### config.mk
export PLATFORM = asap7
export DESIGN_NAME = pipe_stage_chain
export DESIGN_NICKNAME = d
export VERILOG_FILES = /design/src/rtl/pipe_stage_chain.sv
export SDC_FILE = /design/constraint.sdc
export NUM_CORES = 1
export LEC_CHECK = 0
export BUFFER_PORTS_ARGS = -buffer_cell BUFx4_ASAP7_75t_R
export CELL_PAD_IN_SITES_DETAIL_PLACEMENT = 2
export CELL_PAD_IN_SITES_GLOBAL_PLACEMENT = 2
export CORE_AREA = 0.5 0.5 22.2 22.4
export CORNER = BC
export CTS_BUF_LIST = BUFx8_ASAP7_75t_R BUFx16f_ASAP7_75t_R
export DETAILED_ROUTE_END_ITERATION = 10
export DIE_AREA = 0 0 22.7 22.9
export PLACE_DENSITY_LB_ADDON = 0.1
export SYNTH_ARGS = -nofsm -noshare
export SYNTH_HDL_FRONTEND = slang
export SYNTH_SLANG_ARGS = --single-unit
### constraint.sdc
# times in ps, capacitances in fF
create_clock -name Clk -period 190 [get_ports Clk]
set_input_delay 9.5 -clock Clk [delete_from_list [all_inputs] [get_ports Clk]]
set_output_delay 9.5 -clock Clk [all_outputs]
set_load 1 [all_outputs]
### src/rtl/pipe_stage_chain.sv
// Parametrised chain of pipeline registers (data, control, valid per stage)
// with per-stage hold and flush, automatic bubble insertion below a held
// stage, a popcount of valid stages and a saturating stall-cycle counter.
module pipe_stage_chain #(
  parameter int DATA_W = 32,
  parameter int CTRL_W = 16,
  parameter int STAGES = 4,
  parameter int CNT_W  = 16
) (
  input  logic                          Clk,
  input  logic                          R,
  input  logic                          LE,
  input  logic [STAGES-1:0]             hold,
  input  logic [STAGES-1:0]             flush,
  input  logic [DATA_W-1:0]             D_in,
  input  logic [CTRL_W-1:0]             C_in,
  input  logic                          V_in,
  output logic [DATA_W-1:0]             Q_data,
  output logic [CTRL_W-1:0]             Q_ctrl,
  output logic                          Q_valid,
  output logic [STAGES*DATA_W-1:0]      tap_data,
  output logic [STAGES*CTRL_W-1:0]      tap_ctrl,
  output logic [STAGES-1:0]             tap_valid,
  output logic [$clog2(STAGES+1)-1:0]   occupancy,
  output logic [CNT_W-1:0]              stall_cnt
);

  localparam int OCC_W = $clog2(STAGES+1);

  logic [STAGES-1:0][DATA_W-1:0] data_q, data_d;
  logic [STAGES-1:0][CTRL_W-1:0] ctrl_q, ctrl_d;
  logic [STAGES-1:0]             valid_q, valid_d;
  logic [CNT_W-1:0]              stall_cnt_q, stall_cnt_d;
  logic [OCC_W-1:0]              occ_sum;

  // Next-state of every stage: flush beats hold, a stage below a held one
  // takes a bubble so the retained upstream entry is never duplicated.
  always_comb begin
    data_d  = data_q;
    ctrl_d  = ctrl_q;
    valid_d = valid_q;
    if (LE) begin
      if (flush[0]) begin
        data_d[0]  = '0;
        ctrl_d[0]  = '0;
        valid_d[0] = 1'b0;
      end else if (!hold[0]) begin
        data_d[0]  = D_in;
        ctrl_d[0]  = C_in;
        valid_d[0] = V_in;
      end
      for (int k = 1; k < STAGES; k++) begin
        if (flush[k] || (!hold[k] && hold[k-1])) begin
          data_d[k]  = '0;
          ctrl_d[k]  = '0;
          valid_d[k] = 1'b0;
        end else if (!hold[k]) begin
          data_d[k]  = data_q[k-1];
          ctrl_d[k]  = ctrl_q[k-1];
          valid_d[k] = valid_q[k-1];
        end
      end
    end
  end

  // Stall counter counts enabled cycles with any hold bit set and sticks at
  // its maximum instead of wrapping.
  always_comb begin
    stall_cnt_d = stall_cnt_q;
    if (LE && (|hold) && (stall_cnt_q != {CNT_W{1'b1}})) begin
      stall_cnt_d = stall_cnt_q + 1'b1;
    end
  end

  // Stage registers; reset discards all in-flight contents.
  always_ff @(posedge Clk or negedge R) begin
    if (!R) begin
      data_q  <= '0;
      ctrl_q  <= '0;
      valid_q <= '0;
    end else begin
      data_q  <= data_d;
      ctrl_q  <= ctrl_d;
      valid_q <= valid_d;
    end
  end

  // Stall statistics register, cleared only by reset.
  always_ff @(posedge Clk or negedge R) begin
    if (!R) begin
      stall_cnt_q <= '0;
    end else begin
      stall_cnt_q <= stall_cnt_d;
    end
  end

  // Occupancy is a popcount of the registered valid bits only.
  always_comb begin
    occ_sum = '0;
    for (int k = 0; k < STAGES; k++) begin
      occ_sum = occ_sum + OCC_W'(valid_q[k]);
    end
  end

  assign occupancy = occ_sum;
  assign stall_cnt = stall_cnt_q;
  assign tap_data  = data_q;
  assign tap_ctrl  = ctrl_q;
  assign tap_valid = valid_q;
  assign Q_data    = data_q[STAGES-1];
  assign Q_ctrl    = ctrl_q[STAGES-1];
  assign Q_valid   = valid_q[STAGES-1];

endmodule

==> impl_metrics.toml <==
[sta]
worst_slew_pin_slew_ps = 113
hold_viol_final = 0
relSlewSlack_pct = 64.7
grt_setup_unrepaired = "yes"
fin_crit_sh_pct = 121
timing.fmax_mhz = 4360
timing.final.ws_setup_ps = -39.4
finalSetupViolCount = 7
slew_violations = 0
period_needed_ps = 229
skew_ps = 5.27

[grt]
grt_overflow = 0
grt_max_degree = 50
grt_pass1_vias = 11400
grt_pass1_wl_microns = 6480
globalRouteTotalUtil_pct = 9.80

[layout]
final_common_cell = "BUFx4"
num_antenna_cells = 0
final_util_pct = 44.0
multiInputGateArea_sq_um = 45.3
drive_above_1_share_pct = 35.7
fin_nets = 1715
layout_common_cells = "320 x BUFx4, 220 x INVx1, 212 x DFFASRHQNx1, 212 x TIEHIx1, 170 x BUFx2"
regArea_sq_um = 80.4
fillerInstances = 2973
area_growth_pct = 43.3

[clock_network]
clockRootBuffer = "BUFx8"
clk_pin_slew_ps = 15
cts.sinks = 212
clockBufferDepth = 3
cts_made_buffers = 14
insertion_delay_ps = 64
cts_tree = "done"
cts_htree_levels = 1

[yosys]
ys_ff_latch = 212
ys_warn_count = 1
netlist_area_sq_um = 143
yosysSeqAreaShare_pct = 56.0
syn_avg_cell_area_sq_um = 0.145
ys_types = 24
syn_inst = 991

[drt]
drt_iter0_markers = 198
drc = 0
dr.pass1.iters = 3
m2_length_microns = 1710
m3_length_microns = 2050
viasPerCell = 6.25
m4_length_microns = 358
ant_nets = 0
routed-via-count = 11400
post_drt_wl_per_cell_microns = 2.34
drt-total-wl_microns = 4260

[critical_path]
crit_required_ps = 181
crit_start = "tap_valid[1]"
crit_fanout = 3
rr_startpoint = "stall_cnt[1]"
path_cells = "FAx1 -> BUFx3 -> NAND2x1 -> XNOR2x2 -> BUFx6f"
r2r_slack_ps = -2
crit_path_start_kind = "flip-flop"
critPathKind = "flip-flop to primary output"
end_kind = "primary output"
critPathMaxStageDelay_ps = 50
cp.arrival_ps = 220
cpMaxStageDelayCell = "DFFASRHQNx1"

[floorplanning]
num_rows = 80
core_sq_um = 468
io-pin-count = 324
floorplan.initialDensity_pct = 30.7
die_area_sq_um = 520
die_height_microns = 22.9
die_w_microns = 22.7

[pwr]
p_clk_share_pct = 37.2
totalPowerFinal_w = 0.00360
vdd_drop_max_mv = 7.24
seqPwrFrac_pct = 36.1
p_comb_share_pct = 26.7
p_sw_w = 0.00120
sw_frac_of_total_pct = 33.2
power_per_cell_area_mw_per_mm2 = 17500
p_int_w = 0.00241
p_leak_nw = 105

[hold_path]
hp-start = "hold[2]"
worstHoldPathType = "input port to flip-flop"

[placement]
dp_hpwl_microns = 3070
gp_congestion = 0.543
io_buffers = 323

[status]
violations = "negative setup slack"
outcome = "finished with violations"

[flow_run]
cap_violations = 0
==> Yosys cell counts (all sizes together) <==
cell,instances,area [sq um]
NOR2,4,0.350
OR2,3,0.262
OA21,5,0.510
BUF,111,8.21
AND2,3,0.262
TIEHI,1,0.0437
AOI21,1,0.117
OAI21,155,18.1
FA,1,0.204
INV,217,9.49
AND3,50,4.37
OR4,9,0.948
XNOR2,12,1.97
NOR3,1,0.160
DFFASRHQN,212,80.4
OR5,1,0.117
NAND2,2,0.175
AO21,50,4.37
OR3,153,13.4
==> path summary, 6_finish.rpt <==
check	to	depth (start not counted)
min	tap_ctrl[41]	5
max	occupancy[1]	5
max in group asynchronous	stall_cnt[0]	6
min reg2reg	Q_data[28]	1
min in group asynchronous	tap_ctrl[6]	5
max reg2reg	stall_cnt[10]	5
==> stage by stage <==
step / hold WS (ps) / std cells / setup slack, ps / setup TNS (ps) / area, sq um
2_1_floorplan: -7.40 / 1202 / -13.8 / -76.6 / 153
3_3_place_gp: 21.5 / 1624 / -3.00 / -7.73 / 187
3_5_place_dp: 21.4 / 1624 / -7.35 / -27.6 / 187
4_1_cts: 0.675 / 1821 / -43.9 / -102 / 205
5_1_grt: 2.33 / 1822 / -51.7 / -158 / 206
6_report: 4.23 / 1822 / -39.4 / -107 / 206
==> worst max-delay path: cells and delay by family, from the launching register on <==
family	cells	cell delay (ps)
flip-flops	1	50
adder cells (fa/ha/maj)	1	42
buffers and inverters	2	31
XOR/XNOR	1	27
AND/OR/NAND/NOR	1	8
==> layout make-up <==
cell class / count / area share (%)
clock inverters: 8 / 0.411
tie cells: 212 / 4.51
flip-flops and latches: 212 / 39.1
repair buffers: 547 / 24.8
clock buffers: 16 / 2.21
inverters: 217 / 4.62
well taps: 160 / 2.27
multi-input cells: 450 / 22.0
==> power groups by stage <==
stage               clock network (W)  registers, W  logic, W
finish                        0.00134       0.00130  0.000963
CTS                           0.00136       0.00130  0.000963
global route                  0.00141       0.00131   0.00101
detailed placement                  0       0.00133  0.000881
global placement                    0       0.00132  0.000877
floorplan                           0       0.00134  0.000431
==> registers in the layout, indices dropped and copies added, names as in the netlist <==
name and cells:
tap_valid 4, tap_data 96, Q_data 32, tap_ctrl 48, Q_ctrl 16, stall_cnt 16
==> what timing repair did <==
action                                  in CTS  in global routing
hold buffers                               170                  0
endpoints found under the setup margin      10                  9
setup buffers                                3                  1
pin swaps                                    2                  3
hold endpoints to repair                   174                  0
gates resized for setup                      6                  0
==> cells by family (layout without fill, tap and decap cells) <==
| family | after synthesis | after routing | synth area share (%) |
|---|---|---|---|
| AO/OA/AOI/OAI | 211 | 211 | 16.1 |
| flip-flops | 212 | 212 | 56.0 |
| buffers and inverters | 328 | 788 | 12.3 |
| AND/OR/NAND/NOR | 226 | 226 | 14.0 |
| adder cells (fa/ha/maj) | 1 | 1 | 0.142 |
| XOR/XNOR | 12 | 12 | 1.37 |
| other | 1 | 212 | 0.0305 |
==> metal layers <==
layer | track usage (%) | up-vias
M7 | 0 | -
M6 | 0 | 0
M5 | 2.01 | 2
M4 | 3.19 | 195
M3 | 19.8 | 606
M2 | 23.1 | 6388
M1 | - | 4192
Note: power is estimated with default switching activity, not from simulation.
